<file path="src/rtl/dispensa_troco_if.sv">
// Change-dispenser handshake: control inputs, coin presentation and status.
interface dispensa_troco_if;
  logic       on_off;
  logic       iniciar;
  logic [4:0] valor_troco;
  logic       moeda_ack;
  logic [1:0] moeda_sel;
  logic       moeda_valid;
  logic       ocupado;
  logic       concluido;
  logic       troco_invalido;
  logic [4:0] restante;
  logic [2:0] qtd_moedas;

  // Dispenser side
  modport slave (
    input  on_off, iniciar, valor_troco, moeda_ack,
    output moeda_sel, moeda_valid, ocupado, concluido, troco_invalido,
           restante, qtd_moedas
  );

  // Controller / coin-mechanism side
  modport master (
    output on_off, iniciar, valor_troco, moeda_ack,
    input  moeda_sel, moeda_valid, ocupado, concluido, troco_invalido,
           restante, qtd_moedas
  );
endinterface

</file>
<file path="src/rtl/dispensa_troco.sv">
// Change dispenser: pays valor_troco with 10/5/2 coins, one coin per ack.
module dispensa_troco (
  input logic               clock,
  input logic               reset,
  dispensa_troco_if.slave   bus
);

  localparam int unsigned VW = 5;
  localparam int unsigned QW = 3;
  localparam int unsigned SW = 2;

  localparam logic [SW-1:0] SEL_NONE = 2'b00;
  localparam logic [SW-1:0] SEL_2    = 2'b01;
  localparam logic [SW-1:0] SEL_5    = 2'b10;
  localparam logic [SW-1:0] SEL_10   = 2'b11;

  typedef enum logic [1:0] {OCIOSO, OFERTA, FIM} state_t;

  state_t        state_q, state_d;
  logic [SW-1:0] sel_q, sel_d;
  logic          valid_q, valid_d;
  logic          ocupado_q;
  logic          concl_q, concl_d;
  logic          inval_q, inval_d;
  logic [VW-1:0] rest_q, rest_d;
  logic [QW-1:0] qtd_q, qtd_d;
  logic [VW-1:0] valor_atual;

  // Largest coin that never leaves an unpayable remainder (1 or 3)
  function automatic logic [SW-1:0] escolhe_moeda(input logic [VW-1:0] r);
    if (r >= VW'(10) && r != VW'(11) && r != VW'(13)) return SEL_10;
    else if (r >= VW'(5) && r != VW'(6) && r != VW'(8)) return SEL_5;
    else return SEL_2;
  endfunction

  // Face value of a coin code
  function automatic logic [VW-1:0] valor_moeda(input logic [SW-1:0] s);
    case (s)
      SEL_2:   return VW'(2);
      SEL_5:   return VW'(5);
      SEL_10:  return VW'(10);
      default: return VW'(0);
    endcase
  endfunction

  assign valor_atual = valor_moeda(sel_q);

  // State and registered outputs
  always_ff @(posedge clock) begin
    if (reset) begin
      state_q   <= OCIOSO;
      sel_q     <= SEL_NONE;
      valid_q   <= 1'b0;
      ocupado_q <= 1'b0;
      concl_q   <= 1'b0;
      inval_q   <= 1'b0;
      rest_q    <= '0;
      qtd_q     <= '0;
    end else begin
      state_q   <= state_d;
      sel_q     <= sel_d;
      valid_q   <= valid_d;
      ocupado_q <= (state_d != OCIOSO);
      concl_q   <= concl_d;
      inval_q   <= inval_d;
      rest_q    <= rest_d;
      qtd_q     <= qtd_d;
    end
  end

  // Next state and next output values
  always_comb begin
    state_d = state_q;
    sel_d   = sel_q;
    valid_d = valid_q;
    concl_d = 1'b0;
    inval_d = 1'b0;
    rest_d  = rest_q;
    qtd_d   = qtd_q;

    if (!bus.on_off) begin
      // Abort: keep coin count of the interrupted operation
      state_d = OCIOSO;
      sel_d   = SEL_NONE;
      valid_d = 1'b0;
      rest_d  = '0;
    end else begin
      case (state_q)
        OCIOSO: begin
          if (bus.iniciar) begin
            if (bus.valor_troco == VW'(1) || bus.valor_troco == VW'(3)) begin
              inval_d = 1'b1;
            end else if (bus.valor_troco == '0) begin
              state_d = FIM;
              concl_d = 1'b1;
              rest_d  = '0;
              qtd_d   = '0;
            end else begin
              state_d = OFERTA;
              rest_d  = bus.valor_troco;
              qtd_d   = '0;
              sel_d   = escolhe_moeda(bus.valor_troco);
              valid_d = 1'b1;
            end
          end
        end
        OFERTA: begin
          if (bus.moeda_ack && valid_q) begin
            rest_d = (rest_q >= valor_atual) ? rest_q - valor_atual : '0;
            if (qtd_q != '1) qtd_d = qtd_q + QW'(1);
            if (rest_d == '0) begin
              state_d = FIM;
              concl_d = 1'b1;
              sel_d   = SEL_NONE;
              valid_d = 1'b0;
            end else begin
              sel_d   = escolhe_moeda(rest_d);
            end
          end
        end
        FIM: begin
          state_d = OCIOSO;
        end
        default: begin
          state_d = OCIOSO;
          sel_d   = SEL_NONE;
          valid_d = 1'b0;
        end
      endcase
    end
  end

  assign bus.moeda_sel      = sel_q;
  assign bus.moeda_valid    = valid_q;
  assign bus.ocupado        = ocupado_q;
  assign bus.concluido      = concl_q;
  assign bus.troco_invalido = inval_q;
  assign bus.restante       = rest_q;
  assign bus.qtd_moedas     = qtd_q;

endmodule

</file>
<file path="src/flat_wrapper.sv">
// flat-port wrapper written by rule: the top's interface ports become plain ports
module dispensa_troco_flat 
  (clock, reset, bus_on_off, bus_iniciar, bus_valor_troco, bus_moeda_ack, bus_moeda_sel, bus_moeda_valid, bus_ocupado, bus_concluido, bus_troco_invalido, bus_restante, bus_qtd_moedas);
  dispensa_troco_if bus_i ();
  input logic clock;
  input logic reset;
  input wire logic [$bits(bus_i.on_off)-1:0] bus_on_off;
  input wire logic [$bits(bus_i.iniciar)-1:0] bus_iniciar;
  input wire logic [$bits(bus_i.valor_troco)-1:0] bus_valor_troco;
  input wire logic [$bits(bus_i.moeda_ack)-1:0] bus_moeda_ack;
  output wire logic [$bits(bus_i.moeda_sel)-1:0] bus_moeda_sel;
  output wire logic [$bits(bus_i.moeda_valid)-1:0] bus_moeda_valid;
  output wire logic [$bits(bus_i.ocupado)-1:0] bus_ocupado;
  output wire logic [$bits(bus_i.concluido)-1:0] bus_concluido;
  output wire logic [$bits(bus_i.troco_invalido)-1:0] bus_troco_invalido;
  output wire logic [$bits(bus_i.restante)-1:0] bus_restante;
  output wire logic [$bits(bus_i.qtd_moedas)-1:0] bus_qtd_moedas;
  assign bus_i.on_off = bus_on_off;
  assign bus_i.iniciar = bus_iniciar;
  assign bus_i.valor_troco = bus_valor_troco;
  assign bus_i.moeda_ack = bus_moeda_ack;
  assign bus_moeda_sel = bus_i.moeda_sel;
  assign bus_moeda_valid = bus_i.moeda_valid;
  assign bus_ocupado = bus_i.ocupado;
  assign bus_concluido = bus_i.concluido;
  assign bus_troco_invalido = bus_i.troco_invalido;
  assign bus_restante = bus_i.restante;
  assign bus_qtd_moedas = bus_i.qtd_moedas;
  dispensa_troco u_core (.clock(clock), .reset(reset), .bus(bus_i));
endmodule
</file>
<file path="config.mk">
export PLATFORM = ihp-sg13g2
export DESIGN_NAME = dispensa_troco_flat
export DESIGN_NICKNAME = d
export VERILOG_FILES = /design/src/rtl/dispensa_troco_if.sv /design/src/rtl/dispensa_troco.sv /design/src/flat_wrapper.sv
export SDC_FILE = /design/constraint.sdc
export NUM_CORES = 1
export LEC_CHECK = 0
export ABC_AREA = 0
export BUFFER_PORTS_ARGS = -buffer_cell sg13g2_buf_4
export CAP_MARGIN = 15
export CORE_UTILIZATION = 57
export CTS_CLUSTER_DIAMETER = 50
export DETAILED_ROUTE_END_ITERATION = 7
export MAX_ROUTING_LAYER = Metal4
export PLACE_DENSITY = 0.8
export SETUP_SLACK_MARGIN = 0.15
export SLEW_MARGIN = 20
export SYNTH_ARGS = -nofsm -noshare
export SYNTH_HDL_FRONTEND = slang
export SYNTH_SLANG_ARGS = --single-unit
</file>
<file path="constraint.sdc">
create_clock -name clock -period 1.9 [get_ports clock]
set_clock_uncertainty 0.2 [all_clocks]
set_input_delay 0.38 -clock clock [delete_from_list [all_inputs] [get_ports clock]]
set_output_delay 0.38 -clock clock [all_outputs]
set_load 0.02 [all_outputs]
</file>
==> results.yml, run 1 <==
critical_path:
  end_kind: "register"
  cpMostUsedCell: "o21ai_1"
  slowest_stage: "dfrbpq_1"
  crit_chain: "buf_1 -> nand2_1 -> o21ai_1 -> a221oi_1 -> nor3_1 -> nand3_1 -> o21ai_1"
  cp_max_fo: 8
  critPathMaxStageDelay_ns: 0.29
  arrival_ns: 1.43
  reg2reg_depth: 7
  regToRegSetupSlack_ns: 0.33
  required_ns: 1.76
  timing.rr.start: "u_core.bus.restante[0]$_SDFFE_PP0P_"
  critical_path_class: "register to register"
  start_kind: "register"
  crit_path_start: "u_core.bus.restante[0]$_SDFFE_PP0P_"
  r2r_end: "u_core.bus.moeda_sel[0]$_SDFFE_PP0P_"
global_routing:
  grt_start_max_net_pins: 9
  track_usage: 0.1028
  antenna_found_initial: 0
  grt_overflow: 0
  grt_first_pass_wirelength_mm: 7.977
  grt_pass1_vias: 1404
pwr:
  p_leak_nw: 77.80
  cellPowerDensity_mw_per_mm2: 260.7
  ir_drop_v: 0.001943
worst_hold_path:
  whs_endpoint: "u_core.bus.qtd_moedas[0]$_SDFFE_PP0P_"
  min_from: "reset"
  min_path_type: "primary input to register"
  whs_path_depth: 2
cells_and_area:
  fill_cells: 190
  seq_area_um2: 783.8
  multiInputGateArea_mm2: 0.001401
  finalNonFillerCells: 225
  final_util: 0.7330
  area_delta_synth_final_pct: 20.75
  insertedDiodeCount: 0
  fin_nets: 237
  drive_above_1_share: 0.1689
floorplanning:
  ios: 24
  die_height_um: 98.88
  std_cell_rows: 16
  fp.coreArea_mm2: 0.003832
  chipWidth_um: 98.88
  tap_cells: 0
  die_area_mm2: 0.009777
  start_util: 0.6070
yosys:
  synthCells: 180
  synth_ff_type: "dfrbpq_1"
  ys_types: 32
  yosysTopAreaCell: "dfrbpq_1"
  avgSynthCellArea_um2: 12.92
  synth_warnings: 1
  synth-seq-area-share: 0.3370
  syn_area_mm2: 0.002326
  yosys_register_bits: 16
  synth_top_cell_area_share: 0.3370
  synth_area_leaders: "dfrbpq_1 34%, o21ai_1 8.6%, a21oi_1 7.4%"
route:
  drt_iter0_drc: 122
  first_pass_iters: 4
  ant_nets: 0
  drc_errors: 0
  routedWlPerCell_um: 21.76
  routed_wl_mm: 4.897
  via_per_inst: 6.253
  vias: 1407
placed_design:
  place_congestion: 0.6348
  dp_hpwl_mm: 3.973
  pre_cts_slack_ns: 0.1860
  place_inst: 220
  numPortBuffers: 23
clock_network:
  cts_tree: "built"
  cts_hold_repair.buffers: 0
  clockBufferDepth: 2
  numCtsBuffers: 5
  cts.sinks: 16
  clkLatencyLatePin_ns: 0.18
  root_buffer: "buf_2"
  cts_setup_buffers: 0
  ctsResizeCount: 0
  h-tree-depth: 2
  clk_pin_slew_ns: 0.05
run_status:
  status: "completed"
run:
  cap_violations: 0
timing:
  slew_viol_final: 0
  finalCriticalPeriod_ns: 1.572
  worst_slack_ns: 0.3281
  setup_viol: 0
  worst_slew_pin_slew_ns: 0.3360
  rsz0062_at_grt: "no"
  fin_setup_tns_ns: 0
  max_clock_freq_mhz: 636.2
  fin_crit_sh: 0.8273
  hold_viol: 0
  slew_headroom: 0.8660
  drv_fanout: 0
-- Yosys cell counts (all sizes together), types with 2 or more instances --
cell type / number
a21oi: 19
a22oi: 7
nor4: 8
nand2: 10
dfrbpq: 16
nor2: 20
and3: 3
a221oi: 3
xnor2: 2
nand3: 6
and2: 7
nor3: 11
a21o: 2
nand2b: 7
mux2: 2
buf: 9
nor2b: 7
or2: 6
inv: 9
o21ai: 22
-- cell families after synthesis --
logic type / synth area share
buffers and inverters: 0.05773
muxes: 0.01560
DFF: 0.3370
xor gates and xnor gates: 0.01872
other: 0.003120
AOI/OAI and AO/OA: 0.2222
and+or+nand+nor: 0.3456
-- layout make-up --
| type | instances | share of cell area |
|---|---|---|
| timing repair buffer | 34 | 0.1473 |
| inverter | 9 | 0.01744 |
| multi-input combinational | 145 | 0.4987 |
| tie | 16 | 0.04134 |
| sequential | 16 | 0.2791 |
| clock buffer | 5 | 0.01615 |
-- sequential cells by signal, summed over array words and instances, names as in the netlist --
register	count
u_core.bus.restante	5
u_core.bus.qtd_moedas	3
u_core.bus.moeda_sel	2
u_core.state_q	2
u_core.bus.concluido	1
u_core.bus.moeda_valid	1
u_core.bus.ocupado	1
u_core.bus.troco_invalido	1
-- worst max path at each step --
| stage | endpoint | slack, ns | cells past startpoint |
|---|---|---|---|
| final | u_core.bus.moeda_sel[0]$_SDFFE_PP0P_ | 0.33 | 7 |
| after global routing | u_core.bus.moeda_sel[0]$_SDFFE_PP0P_ | 0.24 | 7 |
| after CTS | u_core.bus.moeda_sel[0]$_SDFFE_PP0P_ | 0.34 | 7 |
| after detailed placement | u_core.bus.qtd_moedas[2]$_SDFFE_PP0P_ | 0.19 | 7 |
| after global placement | u_core.bus.qtd_moedas[0]$_SDFFE_PP0P_ | 0.28 | 7 |
| after floorplan | u_core.bus.qtd_moedas[0]$_SDFFE_PP0P_ | 0.44 | 6 |
-- routing by layer --
metal	vias to the layer above	GRT usage	wire length (um)
Metal5	-	-	0
Metal4	0	0.002567	236
Metal3	68	0.1100	2048
Metal2	613	0.1935	2612
Metal1	726	-	-
-- worst max-delay path: cells and delay by family (launching register included) --
kind	cells	cell delay (ns)
and+or+nand+nor	3	0.48
DFF	1	0.29
AOI/OAI and AO/OA	3	0.28
buffers and inverters	1	0.21
-- stage by stage --
stage	total power [mW]	hold WS, ns	cell area, um^2
finish	0.7321	0.1311	2809
floorplan	0.5682	0.1500	2435
detailed placement	0.6113	0.1375	2763
CTS	0.7357	0.1196	2809
global route	0.7634	0.1078	2809
global placement	0.6080	0.1141	2763
-- layout by cell type, fill, tap and decap left out --
master    instances
buf_4            23
o21ai_1          22
a21oi_1          19
nor2_1           19
dfrbpq_1         16
tiehi            16
buf_1            11
inv_1             9
nor3_1            9
nand2_1           8
nor4_1            8
nand2b_1          7
a22oi_1           7
and2_1            6
nand3_1           6
nor2b_1           5
buf_2             5
or2_1             4
a221oi_1          3
and3_1            3
nand2_2           2
nor3_2            2
or2_2             2
nor2b_2           2
xnor2_1           2
a21o_1            2
mux2_1            2
nor2_2            1
nand3b_1          1
and2_2            1
xor2_1            1
nand4_1           1
-- where the power goes --
part | internal [mW] | switching [mW] | total, mW
combinational | 0.0563 | 0.0765 | 0.133
clock | 0.0520 | 0.0719 | 0.124
sequential | 0.466 | 0.00920 | 0.475
total | 0.574 | 0.158 | 0.732
No activity file was read; power rests on OpenSTA's default activity.
==> run 2: changes to the inputs <==
--- a/config.mk
+++ b/config.mk
@@ -5,14 +5,15 @@
 export SDC_FILE = /design/constraint.sdc
 export NUM_CORES = 1
 export LEC_CHECK = 0
-export ABC_AREA = 0
+export ABC_AREA = 1
 export BUFFER_PORTS_ARGS = -buffer_cell sg13g2_buf_4
 export CAP_MARGIN = 15
-export CORE_UTILIZATION = 57
+export CORE_AREA = 18 18 81 84
 export CTS_CLUSTER_DIAMETER = 50
 export DETAILED_ROUTE_END_ITERATION = 7
+export DIE_AREA = 0 0 99 102
 export MAX_ROUTING_LAYER = Metal4
-export PLACE_DENSITY = 0.8
+export PLACE_DENSITY = 0.73
 export SETUP_SLACK_MARGIN = 0.15
 export SLEW_MARGIN = 20
 export SYNTH_ARGS = -nofsm -noshare
==> constraint.sdc (replaced) <==
create_clock -name clock -period 1.6 [get_ports clock]
set_clock_uncertainty 0.2 [all_clocks]
set_input_delay 0.32 -clock clock [delete_from_list [all_inputs] [get_ports clock]]
set_output_delay 0.32 -clock clock [all_outputs]
set_load 0.02 [all_outputs]
==> run 2 against run 1 <==
Net effect:
- global-route usage down 1.9 points
- non-clock buffer count rose by 10
- synthesized area fell by 16%
- hold slack worse by 0.065 ns
- highest routed layer unchanged
- die area is 3.3% higher
- critical path type unchanged
- cell count down 4.4%
- setup slack worse by 0.20 ns
- final area fell by 6.3%
==> results.yml, run 2 <==
run_status:
  status: "completed"
pwr:
  total_power_uw: 939.9
  cellPowerDensity_mw_per_mm2: 357.0
  combPwrFrac: 0.213
  p_clk_frac: 0.185
  ir_drop_v: 0.003391
  p_leak_nw: 98.62
  seqPwrFrac: 0.602
  p_switching_uw: 216.7
  power.internal_uw: 723.1
  p_sw_frac: 0.2305
yosys:
  avgSynthCellArea_um2: 13.11
  synth_ff_type: "dfrbpq_1"
  synth_most_common_cell: "nand2_1"
  ys_top_cells_by_count: "23 x nand2_1, 22 x inv_1, 16 x dfrbpq_1"
  synth_top_cell_area_share: 0.4011
  synthCells: 149
  yosysTopAreaCell: "dfrbpq_1"
  synth_area_leaders: "dfrbpq_1 40%, nand2_1 8.5%, a21oi_1 7.0%"
  synth_warnings: 1
  synth-seq-area-share: 0.4011
  ys_types: 24
  syn_area_mm2: 0.001954
  yosys_register_bits: 16
placed_design:
  dp_hpwl_mm: 3.199
  numPortBuffers: 23
  place_inst: 195
  place_congestion: 0.6160
route:
  drt_iter0_drc: 99
  routedWlPerCell_um: 18.60
  vias: 1126
  routed_wl_mm: 4.000
  ant_nets: 0
  first_pass_iters: 4
  via_per_inst: 5.237
  drc_errors: 0
timing:
  slew_headroom: 0.9283
  finalCriticalPeriod_ns: 1.474
  setup_viol: 0
  worst_slew_pin_slew_ns: 0.1799
  max_clock_freq_mhz: 678.2
  fin_crit_sh: 0.9215
  rsz0062_at_grt: "yes"
  slew_viol_final: 0
  fin_setup_tns_ns: 0
  hold_viol: 0
  drv_fanout: 0
floorplanning:
  fp.coreArea_mm2: 0.004010
  die_area_mm2: 0.01010
  tap_cells: 0
  std_cell_rows: 17
  chipWidth_um: 99
  start_util: 0.4873
  ios: 24
  die_height_um: 102
clock_network:
  clkLatencyLatePin_ns: 0.19
  clk_pin_slew_ns: 0.05
  h-tree-depth: 2
  clockBufferDepth: 2
  cts.sinks: 16
  numCtsBuffers: 5
  cts_tree: "built"
  root_buffer: "buf_2"
global_routing:
  grt_first_pass_wirelength_mm: 6.638
  track_usage: 0.08337
  grt_overflow: 0
  grt_start_max_net_pins: 9
  antenna_found_initial: 0
  grt_pass1_vias: 1117
worst_hold_path:
  min_path_type: "primary input to register"
critical_path:
  end_kind: "register"
  cp_max_fo: 5
  start_kind: "register"
  critical_path_class: "register to register"
  arrival_ns: 1.35
  required_ns: 1.47
cells_and_area:
  insertedDiodeCount: 0
  fill_cells: 226
  final_common_cell: "buf_4"
  fin_nets: 224
  largest_register_ffs: 5
  seq_area_um2: 789.3
  mostFrequentLayoutCells: "23 x buf_4, 22 x inv_1, 21 x nand2_1"
  drive_above_1_share: 0.2512
  finalNonFillerCells: 215
  multiInputGateArea_mm2: 0.001022
  area_delta_synth_final_pct: 34.73
run:
  cap_violations: 0
[run 2: power by group through the flow]
stage	Sequential, mW	Combinational [mW]	Clock (mW)
final	0.566	0.200	0.173
after detailed placement	0.573	0.179	0
after floorplan	0.578	0.115	0
after global routing	0.565	0.223	0.204
after CTS	0.566	0.189	0.179
after global placement	0.573	0.176	0
[run 2: final timing paths]
kind | start | to | slack (ns) | cells after the start
setup / recovery | u_core.bus.moeda_sel[0]$_SDFFE_PP0P_ | u_core.bus.ocupado$_SDFF_PP0_ | 0.13 | 14
hold / removal | reset | u_core.bus.qtd_moedas[0]$_SDFFE_PP0P_ | 0.07 | 2
setup reg to reg | u_core.bus.moeda_sel[0]$_SDFFE_PP0P_ | u_core.bus.ocupado$_SDFF_PP0_ | 0.13 | 14
hold reg to reg | u_core.bus.qtd_moedas[0]$_SDFFE_PP0P_ | u_core.bus.qtd_moedas[0]$_SDFFE_PP0P_ | 0.13 | 2
[run 2: critical path, stage by stage, from the launching register on]
cell and delay, ns:
dfrbpq_2 0.22, inv_4 0.04, nand3_1 0.13, nand2_2 0.07, nand2_2 0.06, nand2_2 0.04
nand2_2 0.06, nand2_2 0.04, nand3_1 0.11, nand2_2 0.06, buf_1 0.08, nor2_2 0.05
nor3_2 0.09, nor2_2 0.05, nand2b_1 0.08
[run 2: kinds of logic (layout without fill, tap and decap cells)]
group           after synthesis  in the layout  share of synthesized area
other cells                   1             16                   0.003714
xor+xnor                      6              6                    0.04457
compound gates               33             33                     0.1671
flops                        16             16                     0.4011
buf+inv                      26             77                    0.08171
simple gates                 67             67                     0.3018
[run 2: timing repair]
action / CTS / global route
hold buffers: 0 / 0
gates cloned: 0 / 0
pin swaps: 3 / 3
hold endpoints to repair: 0 / 0
resized for setup: 5 / 3
setup buffers: 5 / 7
setup endpoints to repair: 9 / 11
[run 2: through the flow]
step | hold WS [ns] | setup WS, ns | util | cell area [um^2]
2_1_floorplan | 0.1424 | 0.1553 | - | 2065
4_1_cts | 0.06038 | 0.1519 | 0.6398 | 2566
5_1_grt | 0.03948 | 0.01680 | 0.6566 | 2633
6_report | 0.06570 | 0.1255 | 0.6566 | 2633
3_5_place_dp | 0.1106 | 0.04821 | 0.6109 | 2449
3_3_place_gp | 0.1017 | 0.08895 | 0.6109 | 2449
[run 2: area by class of cell]
class / instances / area share
multi-input combinational: 106 / 0.3880
clock buffer: 8 / 0.02550
sequential: 16 / 0.2998
inverter: 25 / 0.05513
timing repair buffer: 44 / 0.1875
tie: 16 / 0.04411
[run 2: per-layer routing]
metal | GRT usage | wire, um | vias up
Metal1 | - | - | 618
Metal3 | 0.07692 | 1400 | 34
Metal2 | 0.1725 | 2456 | 474
Metal4 | 0.002351 | 143 | 0
Metal5 | - | 0 | -
==> run 3: changes to the inputs <==
--- a/config.mk
+++ b/config.mk
@@ -12,7 +12,6 @@
 export CTS_CLUSTER_DIAMETER = 50
 export DETAILED_ROUTE_END_ITERATION = 7
 export DIE_AREA = 0 0 99 102
-export MAX_ROUTING_LAYER = Metal4
 export PLACE_DENSITY = 0.73
 export SETUP_SLACK_MARGIN = 0.15
 export SLEW_MARGIN = 20
==> run 3 against run 2 <==
Net effect:
- utilization shrank 0.18 points
- final area down 0.28%
- power up 0.13%
- register-to-register slack about the same
- hold slack worse by 0.0026 ns
- critical path depth did not move
- critical path type unchanged
- critical endpoint unchanged
==> results.yml, run 3 (synthesized netlist as in run 2, its figures left out) <==
run_status:
  status: "completed"
placed_design:
  dp_hpwl_mm: 3.199
  numPortBuffers: 23
  place_congestion: 0.4921
  pre_cts_slack_ns: 0.04821
critical_path:
  critical_path_class: "register to register"
  regToRegSetupSlack_ns: 0.13
  crit_path_start: "u_core.bus.moeda_sel[0]$_SDFFE_PP0P_"
  required_ns: 1.47
  timing.rr.start: "u_core.bus.moeda_sel[0]$_SDFFE_PP0P_"
  start_kind: "register"
  arrival_ns: 1.35
  timing.critical_path.to: "u_core.bus.ocupado$_SDFF_PP0_"
  reg2reg_depth: 14
  cp_max_fo: 5
  end_kind: "register"
  r2r_end: "u_core.bus.ocupado$_SDFF_PP0_"
global_routing:
  grt_overflow: 0
  grtUsagemetal2: 0.1744
  grt_util_metal3: 0.07655
  grt-busiest-layer: "Metal2"
  grtUsagemetal4: 0.002821
  track_usage: 0.06081
  grt_start_max_net_pins: 9
  grt_pass1_vias: 1100
  antenna_found_initial: 0
  grt_first_pass_wirelength_mm: 6.652
cells_and_area:
  insertedDiodeCount: 0
  fin_nets: 223
  fill_cells: 227
  largest_register_ffs: 5
  area_delta_synth_final_pct: 34.35
  drive_above_1_share: 0.2523
  mostFrequentLayoutCells: "23 x buf_4, 22 x inv_1, 21 x nand2_1"
  final_util: 0.6548
  final_common_cell: "buf_4"
floorplanning:
  std_cell_rows: 17
  chipWidth_um: 99
  fp.coreArea_mm2: 0.004010
  die_area_mm2: 0.01010
  start_util: 0.4873
  die_height_um: 102
  tap_cells: 0
  ios: 24
clock_network:
  clockBufferDepth: 2
  clk_pin_slew_ns: 0.05
  cts_hold_repair.buffers: 0
  cts.sinks: 16
  h-tree-depth: 2
  numCtsBuffers: 5
  clkLatencyLatePin_ns: 0.19
  cts_tree: "built"
  root_buffer: "buf_2"
timing:
  fin_crit_sh: 0.9196
  worst_slew_pin_slew_ns: 0.1898
  max_clock_freq_mhz: 679.6
  rsz0062_at_grt: "yes"
  worst_slack_ns: 0.1286
  hold_ws_ns: 0.06313
  fin_setup_tns_ns: 0
  drv_fanout: 0
  hold_viol: 0
  finalCriticalPeriod_ns: 1.471
  slew_viol_final: 0
  slew_headroom: 0.9243
  setup_viol: 0
route:
  via_per_inst: 5.262
  ant_nets: 0
  drt_iter0_drc: 122
  first_pass_iters: 4
  drc_errors: 0
  routedWlPerCell_um: 18.70
  vias: 1126
  routed_wl_mm: 4.002
pwr:
  ir_drop_v: 0.003422
  cellPowerDensity_mw_per_mm2: 358.4
  p_leak_nw: 98.91
  total_power_uw: 941.0
run:
  cap_violations: 0
worst_hold_path:
  min_path_type: "primary input to register"
## run 3: changes by cell type in the layout (fill, tap and decap cells not counted)
| cell | previous run | this run |
|---|---|---|
| buf_1 | 20 | 19 |
## run 3: repair_timing
item                                   CTS  global route
setup buffers                            5             6
gates resized for setup                  5             3
setup endpoints to repair                9            11
pin swaps                                3             3
endpoints found under the hold margin    0             0
## run 3: power by group
group / switching [mW] / internal, mW / total [mW]
Combinational: 0.118 / 0.0829 / 0.200
Clock: 0.0919 / 0.0826 / 0.175
Sequential: 0.00881 / 0.557 / 0.566
## run 3: worst min-delay path by stage
stage,startpoint,endpoint,cells after the start
6_report,reset,u_core.bus.qtd_moedas[0]$_SDFFE_PP0P_,2
3_5_place_dp,u_core.bus.qtd_moedas[0]$_SDFFE_PP0P_,u_core.bus.qtd_moedas[0]$_SDFFE_PP0P_,2
4_1_cts,reset,u_core.bus.qtd_moedas[0]$_SDFFE_PP0P_,2
3_3_place_gp,u_core.bus.qtd_moedas[0]$_SDFFE_PP0P_,u_core.bus.qtd_moedas[0]$_SDFFE_PP0P_,2
2_1_floorplan,u_core.bus.qtd_moedas[0]$_SDFFE_PP0P_,u_core.bus.qtd_moedas[0]$_SDFFE_PP0P_,2
5_1_grt,reset,u_core.bus.qtd_moedas[0]$_SDFFE_PP0P_,2
## run 3: critical path: stages, from the launching register on
cell and delay (ns):
dfrbpq_2 0.21, inv_4 0.04, nand3_1 0.13, nand2_2 0.07
nand2_2 0.06, nand2_2 0.04, nand2_2 0.06, nand2_2 0.04
nand3_1 0.11, nand2_2 0.06, buf_1 0.08, nor2_2 0.05
nor3_2 0.09, nor2_2 0.05, nand2b_1 0.08
## run 3: through the flow
stage	cell area (um^2)	std cells
after floorplan	2065	164
after global placement	2449	195
after detailed placement	2449	195
after CTS	2566	208
after global routing	2625	214
final	2625	214
## run 3: metal layers
layer / vias to the layer above / wire length (um) / part of all wire
Metal1: 614 / - / -
Metal2: 476 / 2420 / 0.60
Metal3: 36 / 1402 / 0.35
Metal4: 0 / 180 / 0.045
Metal5: - / 0 / 0
## run 3: cell type report
class | instances | area (um^2) | share of cell area
clock buffers | 8 | 67.13 | 0.02557
inverters | 25 | 145.2 | 0.05529
multi-input cells | 106 | 1022 | 0.3891
flip-flops and latches | 16 | 789.3 | 0.3006
tie cells | 16 | 116.1 | 0.04423
repair buffers | 43 | 486.3 | 0.1852
